[config.mk]
export PLATFORM = ihp-sg13g2
export DESIGN_NAME = freq_meter
export DESIGN_NICKNAME = d
export VERILOG_FILES = /design/src/rtl/freq_meter_pkg.sv /design/src/rtl/freq_meter_sig_sync_edge.sv /design/src/rtl/freq_meter.sv
export SDC_FILE = /design/constraint.sdc
export NUM_CORES = 1
export LEC_CHECK = 0
export BUFFER_PORTS_ARGS = -buffer_cell sg13g2_buf_2
export CAP_MARGIN = 20
export CORE_AREA = 24 24 179 167
export DETAILED_ROUTE_END_ITERATION = 8
export DIE_AREA = 0 0 203 191
export PLACE_DENSITY = 0.68
export SLEW_MARGIN = 25
export SYNTH_ARGS = -nofsm -noshare
export SYNTH_HDL_FRONTEND = slang
export SYNTH_SLANG_ARGS = --single-unit
[constraint.sdc]
create_clock -name clk -period 2.4 [get_ports clk]
set_clock_uncertainty 0.15 [all_clocks]
set_input_delay 0.24 -clock clk [delete_from_list [all_inputs] [get_ports clk]]
set_output_delay 0.24 -clock clk [all_outputs]
set_load 0.02 [all_outputs]
[src/rtl/freq_meter_pkg.sv]
// Shared types and defaults for the gated edge-counting frequency meter.
package freq_meter_pkg;

    typedef enum logic {
        IDLE    = 1'b0,
        MEASURE = 1'b1
    } state_t;

    localparam int unsigned DEF_CLK_HZ      = 50_000_000;
    localparam int unsigned DEF_GATE_CYCLES = 50_000_000;
    localparam int unsigned DEF_CNT_W       = 32;
    localparam int unsigned DEF_SYNC_STAGES = 2;
    localparam int unsigned SETTLE_CYCLES   = DEF_SYNC_STAGES + 1;

    // Cycles to wait after reset so a high input at reset cannot fake an edge.
    function automatic int unsigned settle_cycles(input int unsigned sync_stages);
        return sync_stages + 1;
    endfunction

endpackage

[src/rtl/freq_meter_sig_sync_edge.sv]
// Synchronizes the asynchronous measured signal and flags its rising edges.
module sig_sync_edge
    import freq_meter_pkg::*;
#(
    parameter int unsigned SYNC_STAGES = DEF_SYNC_STAGES
) (
    input  logic clk,
    input  logic RESETn,
    input  logic sig_in,
    output logic sync_out,
    output logic edge_c
);

    logic [SYNC_STAGES-1:0] sync_q;
    logic                   prev_q;

    always_ff @(posedge clk) begin
        if (!RESETn) begin
            sync_q <= '0;
            prev_q <= 1'b0;
        end else begin
            sync_q <= {sync_q[SYNC_STAGES-2:0], sig_in};
            prev_q <= sync_q[SYNC_STAGES-1];
        end
    end

    assign sync_out = sync_q[SYNC_STAGES-1];
    assign edge_c   = sync_out & ~prev_q;

endmodule

[src/rtl/freq_meter.sv]
// Counts rising edges of sig_in over back-to-back gate windows of GATE_CYCLES clocks.
module freq_meter
    import freq_meter_pkg::*;
#(
    parameter int unsigned CLK_HZ      = DEF_CLK_HZ,
    parameter int unsigned GATE_CYCLES = DEF_GATE_CYCLES,
    parameter int unsigned CNT_W       = DEF_CNT_W,
    parameter int unsigned SYNC_STAGES = DEF_SYNC_STAGES
) (
    input  logic             clk,
    input  logic             RESETn,
    input  logic             sig_in,
    input  logic             enable,
    output logic [CNT_W-1:0] freq_out,
    output logic             freq_valid,
    output logic             overflow,
    output logic             busy
);

    localparam int unsigned GATE_W   = (GATE_CYCLES > 1) ? $clog2(GATE_CYCLES) : 1;
    localparam int unsigned SETTLE_N = settle_cycles(SYNC_STAGES);
    localparam int unsigned SETTLE_W = $clog2(SETTLE_N + 1);
    localparam logic [GATE_W-1:0]   GATE_LAST = GATE_W'(GATE_CYCLES - 1);
    localparam logic [SETTLE_W-1:0] SETTLE_DONE = SETTLE_W'(SETTLE_N);

    if (GATE_CYCLES < 2 || SYNC_STAGES < 2 || CLK_HZ == 0) begin : g_bad_param
        $error("freq_meter: invalid parameter set");
    end

    state_t              state;
    state_t              state_nxt;
    logic [SETTLE_W-1:0] settle_cnt;
    logic [GATE_W-1:0]   gate_cnt;
    logic [CNT_W-1:0]    edge_cnt;
    logic                ovf;

    logic                edge_c;
    logic                sync_unused;
    logic                settled_c;
    logic                window_end_c;
    logic                run_c;
    logic                cnt_max_c;
    logic                sat_edge_c;
    logic [CNT_W-1:0]    edge_cnt_inc_c;

    sig_sync_edge #(
        .SYNC_STAGES(SYNC_STAGES)
    ) u_sync (
        .clk     (clk),
        .RESETn  (RESETn),
        .sig_in  (sig_in),
        .sync_out(sync_unused),
        .edge_c  (edge_c)
    );

    assign settled_c      = (settle_cnt == SETTLE_DONE);
    assign cnt_max_c      = &edge_cnt;
    assign sat_edge_c     = edge_c & cnt_max_c;
    assign edge_cnt_inc_c = edge_cnt + CNT_W'(edge_c & ~cnt_max_c);

    always_ff @(posedge clk) begin
        if (!RESETn) begin
            state <= IDLE;
        end else begin
            state <= state_nxt;
        end
    end

    // Next state and per-cycle counter control.
    always_comb begin
        state_nxt    = state;
        window_end_c = 1'b0;
        run_c        = 1'b0;
        case (state)
            IDLE: begin
                if (settled_c && enable) begin
                    state_nxt = MEASURE;
                end
            end
            MEASURE: begin
                window_end_c = (gate_cnt == GATE_LAST);
                run_c        = enable & ~window_end_c;
                if (!enable) begin
                    state_nxt = IDLE;
                end
            end
            default: state_nxt = IDLE;
        endcase
    end

    always_ff @(posedge clk) begin
        if (!RESETn) begin
            settle_cnt <= '0;
        end else if (!settled_c) begin
            settle_cnt <= settle_cnt + SETTLE_W'(1);
        end
    end

    // Counters restart on the closing cycle itself, so windows abut with no gap.
    always_ff @(posedge clk) begin
        if (!RESETn) begin
            gate_cnt   <= '0;
            edge_cnt   <= '0;
            ovf        <= 1'b0;
            freq_out   <= '0;
            freq_valid <= 1'b0;
            overflow   <= 1'b0;
            busy       <= 1'b0;
        end else begin
            freq_valid <= window_end_c;
            busy       <= (state_nxt == MEASURE);
            if (window_end_c) begin
                freq_out <= edge_cnt_inc_c;
                overflow <= ovf | sat_edge_c;
            end
            if (run_c) begin
                gate_cnt <= gate_cnt + GATE_W'(1);
                edge_cnt <= edge_cnt_inc_c;
                ovf      <= ovf | sat_edge_c;
            end else begin
                gate_cnt <= '0;
                edge_cnt <= '0;
                ovf      <= 1'b0;
            end
        end
    end

endmodule
# --- After elaboration in Yosys (flattened, before gate mapping) ---
# Cells that the tools add are included.
totals:
  regBits: 99
classes:
  n_eq_ne: 2
  n_reduce_logical: 3
  bitwise_logic: 9
  n_addsub: 3
  n_mux: 5
op_table:
  columns: ["op", "n"]
  rows:
  - ["32-bit adder", 1]
  - ["1-bit by 32-bit AND with 32-bit output", 1]
  - ["1-bit NOT with 32-bit output", 1]
  - ["32-bit AND reduction", 1]
  - ["26-bit by 1-bit adder with 26-bit output (second input constant)", 1]
  - ["26-bit == test (second input constant)", 1]
  - ["1-bit 2-to-1 mux", 4]
  - ["1-bit AND", 3]
  - ["1-bit NOT", 3]
  - ["2-bit by 1-bit adder with 2-bit output (second input constant)", 1]
  - ["2-bit == test (second input constant)", 1]
  - ["1-bit case mux with 2 select lines", 1]
  - ["2-bit AND reduction", 1]
  - ["1-bit logical AND", 1]
  - ["1-bit OR", 1]

# --- Longest topological paths before layout ---
# Gate-level depths: netlist of run 1.
logic_depth:
  word_depth: 5
  mapped_depth: 10
  ltp_nobuf: 5

# --- Hierarchy ---
# From an unflattened synthesis of run 1, not the netlist that was laid out.
hier_totals:
  hier_cells: 468
  hier_area_um2: 8558.5
by_module_without_submodules:
  columns: ["mod", "n_inst", "area_each_um2", "cells_each", "seq_area_each_um2"]
  rows:
  - ["freq_meter", 1, 8364.4, 460, 4702.9]
  - ["sig_sync_edge", 1, 194.1, 8, 147.0]

# --- Least setup slack after synthesis of run 1 ---
# OpenSTA, ideal clock, no wires.
synth_timing:
  path_kind: "register to register"
  start: "register edge_cnt[8]"
  end: "register freq_out[26]"
  path_stages_with_launch: 11
  arrival_time_ns: 1.244
  n_path_buf: 5
  path_slack_ns: 0.883
  synth_period_minus_slack_ns: 1.517
  t_required_ns: 2.128
  cell_sequence: "dfrbpq_1 buf_8 and3_2 buf_8 nand4_1 buf_4 or4_1 buf_2 buf_4 nor4_1 nor3_1"
synth_between:
  elab_chain_cells: 4
synth_lines:
  columns: ["element", "line", "source"]
  rows:
  - ["from (decl)", "freq_meter.sv:34", "logic [CNT_W-1:0] edge_cnt;"]
  - ["from (signal assigned)", "freq_meter.sv:118", "edge_cnt <= edge_cnt_inc_c;"]
  - ["32-bit AND reduction", "freq_meter.sv:57", "assign cnt_max_c = &edge_cnt;"]
  - ["1-bit NOT with 32-bit output", "freq_meter.sv:59", "assign edge_cnt_inc_c = edge_cnt + CNT_W'(edge_c & ~cnt_max_c);"]
  - ["1-bit by 32-bit AND with 32-bit output", "freq_meter.sv:59", null]
  - ["32-bit adder (*)", "freq_meter.sv:59", null]
  - ["to (signal assigned)", "freq_meter.sv:113", "freq_out <= edge_cnt_inc_c;"]
  - ["to (decl)", "freq_meter.sv:14", "output logic [CNT_W-1:0] freq_out,"]
# Mark *: on every way between the ends. The rest lies on a longest branch, timed or not.
# A chain may end at the register's enable or synchronous reset.

# --- Worst setup path in the final report of run 1 ---
layout_timing:
  start: "register gate_cnt[0]"
  end: "register freq_out[5]"
layout_between:
  elab_chain_cells: 2
layout_lines:
  columns: ["element", "line", "source"]
  rows:
  - ["from (decl)", "freq_meter.sv:33", "logic [GATE_W-1:0] gate_cnt;"]
  - ["from (signal assigned)", "freq_meter.sv:117", "gate_cnt <= gate_cnt + GATE_W'(1);"]
  - ["26-bit == test", "freq_meter.sv:81", "window_end_c = (gate_cnt == GATE_LAST);"]
  - ["1-bit 2-to-1 mux", "freq_meter.sv:74", "case (state)"]
# No other way between the ends.

==> results of run 1 <==
## worst min-delay path by stage
stage / slack (ns) / from / cells past startpoint / to
after floorplan: 0.1 / u_sync.sync_q[0]$_SDFF_PN0_ / 1 / u_sync.sync_q[1]$_SDFF_PN0_
after global placement: 0.10 / u_sync.sync_q[0]$_SDFF_PN0_ / 1 / u_sync.sync_q[1]$_SDFF_PN0_
after detailed placement: 0.11 / u_sync.sync_q[0]$_SDFF_PN0_ / 1 / u_sync.sync_q[1]$_SDFF_PN0_
after CTS: 0.12 / u_sync.sync_q[0]$_SDFF_PN0_ / 1 / u_sync.sync_q[1]$_SDFF_PN0_
after global routing: 0.13 / u_sync.sync_q[0]$_SDFF_PN0_ / 1 / u_sync.sync_q[1]$_SDFF_PN0_
final: 0.11 / u_sync.sync_q[0]$_SDFF_PN0_ / 1 / u_sync.sync_q[1]$_SDFF_PN0_
## cell families after synthesis
group / count (synthesis) / synth area share, %
buffers and inverters: 79 / 7.715
AND/OR/NAND/NOR: 279 / 27.85
flip-flops: 99 / 49.69
AO/OA/AOI/OAI: 99 / 9.314
XOR/XNOR: 36 / 5.354
other: 1 / 0.07436
## cell type report
class                           count  area [um2]  share of cell area [%]
Inverter                           25       136.1                   1.194
Multi-Input combinational cell    414        4150                   36.42
Clock inverter                     13       70.76                  0.6211
Clock buffer                       17       749.3                   6.577
Timing Repair Buffer               83       718.5                   6.307
Sequential cell                    99        4850                   42.57
Tie cell                           99       718.5                   6.307
## state kept, by name, summed over array words and instances (netlist names)
signal	cells
busy	1
edge_cnt	32
freq_out	32
freq_valid	1
gate_cnt	26
overflow	1
ovf	1
settle_cnt	2
u_sync.prev_q	1
u_sync.sync_q	2
## cell usage after synthesis (2+ instances only)
master / n / area, um2
buf_4: 9 / 130.6
o21ai_1: 51 / 462.7
nor4_1: 23 / 250.4
a21oi_1: 46 / 417.3
nor2b_1: 3 / 27.22
nor2_1: 61 / 442.7
xnor2_1: 24 / 348.4
and4_1: 12 / 174.2
or2_1: 3 / 27.22
and3_1: 14 / 177.8
nand3_1: 37 / 335.7
a221oi_1: 2 / 29.03
inv_1: 25 / 136.1
nand3b_1: 2 / 25.40
nand2_1: 22 / 159.7
buf_2: 16 / 145.2
dfrbpq_1: 99 / 4850
nand4_1: 39 / 424.6
buf_1: 21 / 152.4
nor3_1: 35 / 317.5
or4_1: 4 / 58.06
nand2b_1: 3 / 27.22
and2_1: 12 / 108.9
buf_8: 8 / 188.7
nor4_2: 5 / 108.9
xor2_1: 12 / 174.2
## layout by cell type (no fill, tap or decap)
cell type	instances
nor3_1	35
and3_2	1
dfrbpq_1	99
or4_1	4
nor2_2	1
buf_1	35
nand3_1	37
tiehi	99
a221oi_1	2
or2_1	3
nor2b_1	3
a21oi_1	46
nand2b_1	3
and4_1	12
nor4_1	23
or3_1	1
buf_8	1
nand2_1	22
nand4_1	39
buf_16	16
buf_2	44
o21ai_1	51
nor2_1	61
nor4_2	5
nand3b_1	2
xnor2_1	24
dlygate4sd3_1	4
inv_1	38
and2_1	12
xor2_1	12
and3_1	14
nor3_2	1
## layer usage
metal / global-route usage [%] / share of wire, % / up-vias / wire length (um)
Metal2: 15.90 / 53 / 2029 / 9701
Metal5: 0 / 0.022 / - / 4
Metal3: 10.16 / 43 / 96 / 7909
Metal1: - / - / 2379 / -
Metal4: 0.1718 / 3.2 / 4 / 588
## report_power, final
part           total, uW  internal [uW]  switching (uW)
combinational       42.1           9.31            32.7
clock               1520           1010             508
sequential          2240           2240            2.32
## critical path, delay by kind of cell (launching register included)
| kind | cells | cell delay (ns) |
|---|---|---|
| simple gates | 3 | 0.96 |
| flops | 1 | 0.22 |
| compound gates | 2 | 0.16 |
| buf+inv | 2 | 0.38 |
## per-stage QoR
step / hold WS [ns] / util (%) / instances / area [um2] / power [uW]
finish: 0.1148 / 52.70 / 750 / 11390 / 3806
global route: 0.1293 / 52.70 / 750 / 11390 / 3896
CTS: 0.1182 / 52.70 / 750 / 11390 / 3828
detailed placement: 0.1079 / 48.61 / 716 / 10510 / 2297
global placement: 0.1040 / 48.61 / 716 / 10510 / 2296
floorplan: 0.09903 / - / 691 / 10470 / 2289
==> impl_metrics.py, run 1 <==
metrics = {
    "global_routing": {
        "grt_pass1_wl_um": 29040,
        "grt_antenna_before_repair": 0,
        "grt_start_max_net_pins": 17,
        "grt_usage_pct": 6.389,
        "overflow": 0,
        "grt_pass1_vias": 4619,
    },
    "floorplanning": {
        "die_area_um2": 38770,
        "taps": 0,
        "rows": 37,
        "die_width_um": 203,
        "dieHeight_um": 191,
        "start_util_pct": 45.15,
        "ios": 39,
        "coreArea_um2": 21620,
    },
    "critical_path": {
        "cp.required_ns": 2.43,
        "path_cells": "nand4_1, nor4_2, and3_1, buf_2, buf_1, o21ai_1, a21oi_1",
        "r2r_start": "gate_cnt[0]$_SDFF_PN0_",
        "start_kind": "register",
        "arrival_ns": 2.02,
        "r2r_slack_ns": 0.40,
        "startpoint": "gate_cnt[0]$_SDFF_PN0_",
        "cp-end-kind": "register",
        "crit_type": "reg2reg",
        "cp_slowest_cell": "nor4_2",
        "crit_end": "freq_out[5]$_SDFFE_PN0P_",
        "cp_slowest_stage_delay_ns": 0.37,
        "reg2regPathDepth": 7,
        "path_max_fanout": 8,
        "worstReg2RegEnd": "freq_out[5]$_SDFFE_PN0P_",
    },
    "route": {
        "postRouteAntennaNets": 0,
        "vias_per_cell": 6.011,
        "routed_wl_um": 18200,
        "drtPass1Iterations": 5,
        "wl_per_cell_um": 24.27,
        "drcViolationCount": 0,
        "via_count": 4508,
        "drt-initial-drc-count": 255,
    },
    "place": {
        "hpwl_um": 14040,
        "port_buffers": 38,
        "place_ws_ns": 0.4181,
        "gp_congestion": 0.4823,
    },
    "cells_and_area": {
        "fin_nets": 743,
        "drive_above_1_share_pct": 9.200,
        "nFillCells": 1229,
        "diodes": 0,
        "area_delta_synth_final_pct": 16.73,
    },
    "synth": {
        "ys_warn_count": 1,
        "syn_avg_cell_area_um2": 16.46,
        "synth_flop_cell": "dfrbpq_1",
        "synthesis.area_um2": 9760,
        "seq_area_frac_synth_pct": 49.69,
        "yosys.cell_types.count": 31,
        "ys_ff_latch": 99,
        "syn_inst": 593,
    },
    "clock_tree": {
        "cts_setup_buffers": 0,
        "clk_path_buf_depth": 2,
        "cts_root_buf": "buf_8",
        "cts_buffers": 17,
        "cts_tree": "built",
        "htree_levels": 4,
        "clock_sinks": 99,
        "cts_resized": 0,
        "clkTransAtPathRegs_ns": 0.03,
        "clock_latency_ns": 0.31,
        "cts_hold_buf": 4,
    },
    "timing": {
        "fin_crit_sh_pct": 83.21,
        "rsz0062_at_grt": "false",
        "relSlewSlack_pct": 84.43,
        "setup_slack_ns": 0.4029,
        "worst_slew_pin_slew_ns": 0.3903,
        "final_max_slew_viol_count": 0,
        "drv_fanout": 1,
        "setup_viol": 0,
        "fmax_mhz": 500.7,
        "min_period_ns": 1.997,
        "hold_viol": 0,
        "totalNegativeSetupSlack_ns": 0,
    },
    "run": {
        "drv_cap": 0,
    },
    "power_and_ir_drop": {
        "p_leak_uw": 0.6880,
        "ir_worst_vdd_mv": 8.097,
        "power.density_nw_per_um2": 334.0,
    },
    "worst_hold_path": {
        "hold_class": "reg2reg",
    },
    "run_status": {
        "status": "finished with violations",
        "violations": "max-fanout violations",
    },
}
No activity file was read; power rests on OpenSTA's default activity.
==> run 2, diff against run 1 <==
- clock period: 2.4 -> 2.1 ns (I/O delays scaled with it)
==> run 2 against run 1 <==
Net effect:
- the flow still finishes with violations (max-fanout violations)
- via count is 2.4% higher
- non-clock buffer count is 7 higher
- register-to-register slack worse by 0.15 ns
- hold slack worse by 0.0059 ns
- total power is 14% higher
- flip-flop and latch count stayed put
- critical path depth is 1 lower
- combinational power is 15% higher
- final area is 0.73% higher
- critical path type unchanged
- largest cell class unchanged
- largest power group unchanged
==> impl_metrics.py, run 2 (same netlist as run 1, synthesis figures left out) <==
metrics = {
    "timing": {
        "fmax_mhz": 541.2,
        "drv_fanout": 1,
        "setup_viol": 0,
        "hold_viol": 0,
        "min_period_ns": 1.848,
        "relSlewSlack_pct": 86.28,
        "hold_ws_ns": 0.1089,
        "rsz0062_at_grt": "false",
        "fin_crit_sh_pct": 87.99,
        "final_max_slew_viol_count": 0,
        "worst_slew_pin_slew_ns": 0.3441,
        "totalNegativeSetupSlack_ns": 0,
    },
    "critical_path": {
        "reg2regPathDepth": 6,
        "arrival_ns": 1.87,
        "crit_end": "freq_out[3]$_SDFFE_PN0P_",
        "r2r_slack_ns": 0.25,
        "r2r_start": "gate_cnt[20]$_SDFF_PN0_",
        "cp-end-kind": "register",
        "cp.required_ns": 2.12,
        "path_max_fanout": 8,
        "crit_type": "reg2reg",
        "start_kind": "register",
        "worstReg2RegEnd": "freq_out[3]$_SDFFE_PN0P_",
        "startpoint": "gate_cnt[20]$_SDFF_PN0_",
    },
    "clock_tree": {
        "cts_root_buf": "buf_8",
        "clock_latency_ns": 0.30,
        "cts_buffers": 17,
        "cts_resized": 0,
        "cts_hold_buf": 4,
        "clkTransAtPathRegs_ns": 0.03,
        "cts_setup_buffers": 0,
        "cts_tree": "built",
        "clock_sinks": 99,
        "clk_path_buf_depth": 2,
        "htree_levels": 4,
    },
    "power_and_ir_drop": {
        "ir_worst_vdd_mv": 8.002,
        "p_sw_share_pct": 14.16,
        "comb_power_share_pct": 1.1,
        "p_leak_uw": 0.6830,
        "seq_power_share_pct": 59.0,
        "power.internal_uw": 3728,
        "power.density_nw_per_um2": 378.5,
        "switchingPower_uw": 614.9,
        "pwr-share-clk_pct": 39.9,
    },
    "floorplanning": {
        "dieHeight_um": 191,
        "taps": 0,
        "die_width_um": 203,
        "ios": 39,
        "rows": 37,
        "die_area_um2": 38770,
        "coreArea_um2": 21620,
        "start_util_pct": 45.15,
    },
    "cells_and_area": {
        "reg.largest.list": "edge_cnt x32, freq_out x32, gate_cnt x26",
        "area_delta_synth_final_pct": 17.59,
        "fin_nets": 750,
        "drive_above_1_share_pct": 9.379,
        "diodes": 0,
        "stdcell_count": 757,
        "final_cell_mix": "dfrbpq_1, tiehi, nor2_1",
    },
    "route": {
        "dr_wl_metal4_um": 594,
        "vias_per_cell": 6.098,
        "postRouteAntennaNets": 0,
        "drcViolationCount": 0,
        "drtPass1Iterations": 4,
        "wl_metal2_um": 9724,
        "routed_wl_um": 18190,
        "drt-initial-drc-count": 254,
        "via_count": 4616,
        "wl_per_cell_um": 24.02,
        "wl_metal3_um": 7864,
    },
    "global_routing": {
        "grt_pass1_wl_um": 28990,
        "grt_pass1_vias": 4638,
        "grt_usage_pct": 6.342,
        "overflow": 0,
        "grt_start_max_net_pins": 17,
        "grt_antenna_before_repair": 0,
    },
    "place": {
        "hpwl_um": 13930,
        "port_buffers": 38,
        "gp_congestion": 0.5003,
        "dp.cells": 723,
    },
    "worst_hold_path": {
        "hold_class": "reg2reg",
    },
    "run": {
        "drv_cap": 0,
    },
    "run_status": {
        "violations": "max-fanout violations",
        "status": "finished with violations",
    },
}
## run 2: changes by cell type in the layout (fill, tap and decap cells not counted)
cell / previous run / this run
buf_1: 35 / 40
buf_8: 1 / 3
## run 2: worst min path at each step
stage | slack [ns] | depth (start not counted) | startpoint | to
3_3_place_gp | 0.10 | 1 | u_sync.sync_q[0]$_SDFF_PN0_ | u_sync.sync_q[1]$_SDFF_PN0_
2_1_floorplan | 0.1 | 1 | u_sync.sync_q[0]$_SDFF_PN0_ | u_sync.sync_q[1]$_SDFF_PN0_
6_report | 0.11 | 1 | u_sync.sync_q[0]$_SDFF_PN0_ | u_sync.sync_q[1]$_SDFF_PN0_
5_1_grt | 0.11 | 1 | u_sync.sync_q[0]$_SDFF_PN0_ | u_sync.sync_q[1]$_SDFF_PN0_
3_5_place_dp | 0.10 | 1 | u_sync.sync_q[0]$_SDFF_PN0_ | u_sync.sync_q[1]$_SDFF_PN0_
4_1_cts | 0.11 | 1 | u_sync.sync_q[0]$_SDFF_PN0_ | u_sync.sync_q[1]$_SDFF_PN0_
## run 2: power groups by stage
stage                     clock network [uW]  registers, uW  logic (uW)
final                                   1730           2560        48.3
after global routing                    1830           2560        56.1
after CTS                               1770           2560        45.8
after detailed placement                   0           2580        41.2
after global placement                     0           2580        40.0
after floorplan                            0           2580        31.5
## run 2: layer usage
layer | track usage, % | vias up | share of wire, %
Metal1 | - | 2390 | -
Metal2 | 16.24 | 2099 | 53
Metal3 | 9.839 | 125 | 43
Metal4 | 0.03437 | 2 | 3.3
Metal5 | 0 | - | 0.016
## run 2: critical path: stages, from the launching register on
cell	delay, ns
dfrbpq_1	0.24
nand4_1	0.22
nor4_2	0.28
nand3_1	0.36
buf_1	0.23
or4_1	0.19
nand4_1	0.05
## run 2: per-stage QoR
step                power (uW)  area (um2)  utilization (%)  setup WS (ns)
detailed placement        2626       10590            48.99         0.2605
finish                    4343       11480            53.09         0.2522
CTS                       4375       11480            53.09         0.2376
global placement          2624       10590            48.99         0.2734
global route              4442       11480            53.09        0.06420
floorplan                 2616       10470                -         0.5832
## run 2: cell type report
class / count / area, um2
repair buffers: 90 / 802.0
flip-flops and latches: 99 / 4850
clock buffers: 17 / 749.3
multi-input cells: 414 / 4150
clock inverters: 13 / 70.76
inverters: 25 / 136.1
tie cells: 99 / 718.5
fillers: 1232 / 10140
==> run 3, diff against run 2 <==
- GPL_TIMING_DRIVEN: unset -> 0
==> run 3 against run 2 <==
Net effect:
- global-route usage is 0.75 points higher
- combinational power is 4.6% higher
- utilization increased by 2.0 points
- register-to-register slack got worse by 0.14 ns
- the flow still finishes with violations (max-fanout violations)
- via count rose by 4.2%
- fmax down 6.9%
- die area is the same
- flip-flop and latch count unchanged
- sequential share of layout area shrank 1.6 points
- highest routed layer is now Metal4
- cell count is 4.6% higher
- first-iteration DRC count unchanged
- sequential power is essentially flat
==> impl_metrics.py, run 3 (same netlist as run 1, synthesis figures left out) <==
metrics = {
    "cells_and_area": {
        "nFillCells": 1206,
        "final_util_pct": 55.11,
        "diodes": 0,
        "reg.largest.list": "edge_cnt x32, freq_out x32, gate_cnt x26",
        "area_delta_synth_final_pct": 22.07,
        "fin_area_um2": 11910,
        "fin_nets": 785,
        "final_cell_mix": "dfrbpq_1, tiehi, buf_2",
        "drive_above_1_share_pct": 13.51,
    },
    "global_routing": {
        "busiest_layer": "Metal2",
        "grt_pass1_vias": 4854,
        "grt_usage_pct": 7.093,
        "grt_antenna_before_repair": 0,
        "overflow": 0,
        "grt_pass1_wl_um": 31830,
        "grt_start_max_net_pins": 17,
        "grt_use_metal2_pct": 17.04,
        "use_metal4_pct": 0.2291,
        "grt.metal3_usage_pct": 11.73,
    },
    "route": {
        "drt-initial-drc-count": 254,
        "wl_per_cell_um": 25.52,
        "via_count": 4808,
        "postRouteAntennaNets": 0,
        "drtPass1Iterations": 5,
        "routed_wl_um": 20210,
        "vias_per_cell": 6.071,
        "drcViolationCount": 0,
    },
    "floorplanning": {
        "rows": 37,
        "ios": 39,
        "taps": 0,
        "die_width_um": 203,
        "die_area_um2": 38770,
        "coreArea_um2": 21620,
        "dieHeight_um": 191,
        "start_util_pct": 45.15,
    },
    "timing": {
        "setup_viol": 0,
        "relSlewSlack_pct": 85.51,
        "hold_ws_ns": 0.06321,
        "fmax_mhz": 504.1,
        "hold_viol": 0,
        "fin_crit_sh_pct": 94.47,
        "min_period_ns": 1.984,
        "setup_slack_ns": 0.1161,
        "rsz0062_at_grt": "false",
        "final_max_slew_viol_count": 0,
        "drv_fanout": 1,
        "worst_slew_pin_slew_ns": 0.3633,
    },
    "power_and_ir_drop": {
        "power.density_nw_per_um2": 365.8,
        "power.total_uw": 4358,
        "p_leak_uw": 0.6614,
        "ir_worst_vdd_mv": 33.49,
    },
    "clock_tree": {
        "cts_buffers": 17,
        "clock_sinks": 99,
        "clk_path_buf_depth": 2,
        "clock_latency_ns": 0.30,
        "htree_levels": 4,
        "clkTransAtPathRegs_ns": 0.03,
        "cts_tree": "built",
        "cts_root_buf": "buf_8",
    },
    "critical_path": {
        "cp_common_cell": "buf_2",
        "cp.required_ns": 2.13,
        "crit_type": "reg2reg",
        "start_kind": "register",
        "arrival_ns": 2.01,
        "cp_slowest_cell": "and4_2",
        "path_cells": "buf_8, buf_2, and4_2, nand3_1, buf_4, buf_2, or4_1, buf_2, buf_4, buf_2, nor4_1, nor3_1",
        "cp-end-kind": "register",
        "cp_slowest_stage_delay_ns": 0.24,
        "path_max_fanout": 8,
    },
    "place": {
        "hpwl_um": 15790,
        "dpl-instance-area_um2": 11030,
        "place_ws_ns": -0.07744,
        "port_buffers": 37,
        "gp_congestion": 0.4842,
    },
    "run_status": {
        "status": "finished with violations",
        "violations": "max-fanout violations",
    },
    "run": {
        "drv_cap": 0,
    },
    "worst_hold_path": {
        "hold_class": "in2reg",
    },
}
run 3: cell types whose count changed in the layout (fill, tap and decap cells not counted):
cell | previous run | this run
and4_1 | 12 | 11
and4_2 | 0 | 1
buf_1 | 40 | 42
buf_2 | 44 | 64
buf_4 | 0 | 9
buf_8 | 3 | 9
dlygate4sd3_1 | 4 | 2
run 3: per-layer routing:
layer / routed length (um) / part of all wire [%]
Metal2: 9994 / 49
Metal3: 9207 / 46
Metal4: 1006 / 5.0
Metal5: 0 / 0
run 3: worst paths after layout:
kind,startpoint,endpoint,slack [ns],cells past startpoint
min reg2reg,u_sync.sync_q[0]$_SDFF_PN0_,u_sync.sync_q[1]$_SDFF_PN0_,0.11,1
max,edge_cnt[2]$_SDFF_PN0_,freq_out[27]$_SDFFE_PN0P_,0.12,12
min,RESETn,freq_out[2]$_SDFFE_PN0P_,0.06,3
max reg2reg,edge_cnt[2]$_SDFF_PN0_,freq_out[27]$_SDFFE_PN0P_,0.12,12
run 3: power by group:
group	internal [uW]	switching, uW	total [uW]
clock network	1160	587	1750
registers	2560	2.44	2560
logic	9.85	40.6	50.5
run 3: area by class of cell:
class	instances	area, um2	area share, %
Sequential cell	99	4850	40.71
Multi-Input combinational cell	414	4151	34.85
Clock buffer	17	749.3	6.290
Tie cell	99	718.5	6.031
Timing Repair Buffer	71	620.5	5.209
Buffer	54	616.9	5.178
Inverter	25	136.1	1.142
Clock inverter	13	70.76	0.5940
run 3: critical path, delay by kind of cell (launching register included):
family,cells,cell delay [ns]
AND/OR/NAND/NOR,5,0.79
buffers and inverters,7,0.73
flip-flops,1,0.19
run 3: what timing repair did:
action,in CTS,in global routing
resized for setup,4,8
setup buffers,1,0
pin swaps,1,0
endpoints found under the setup margin,33,54
hold buffers,2,0
endpoints found under the hold margin,4,0
gates cloned,0,0
run 3: per-stage QoR:
step | setup TNS, ns | cells
floorplan | 0 | 691
global placement | 0 | 728
detailed placement | -0.9154 | 759
CTS | 0 | 792
global route | 0 | 792
finish | 0 | 792
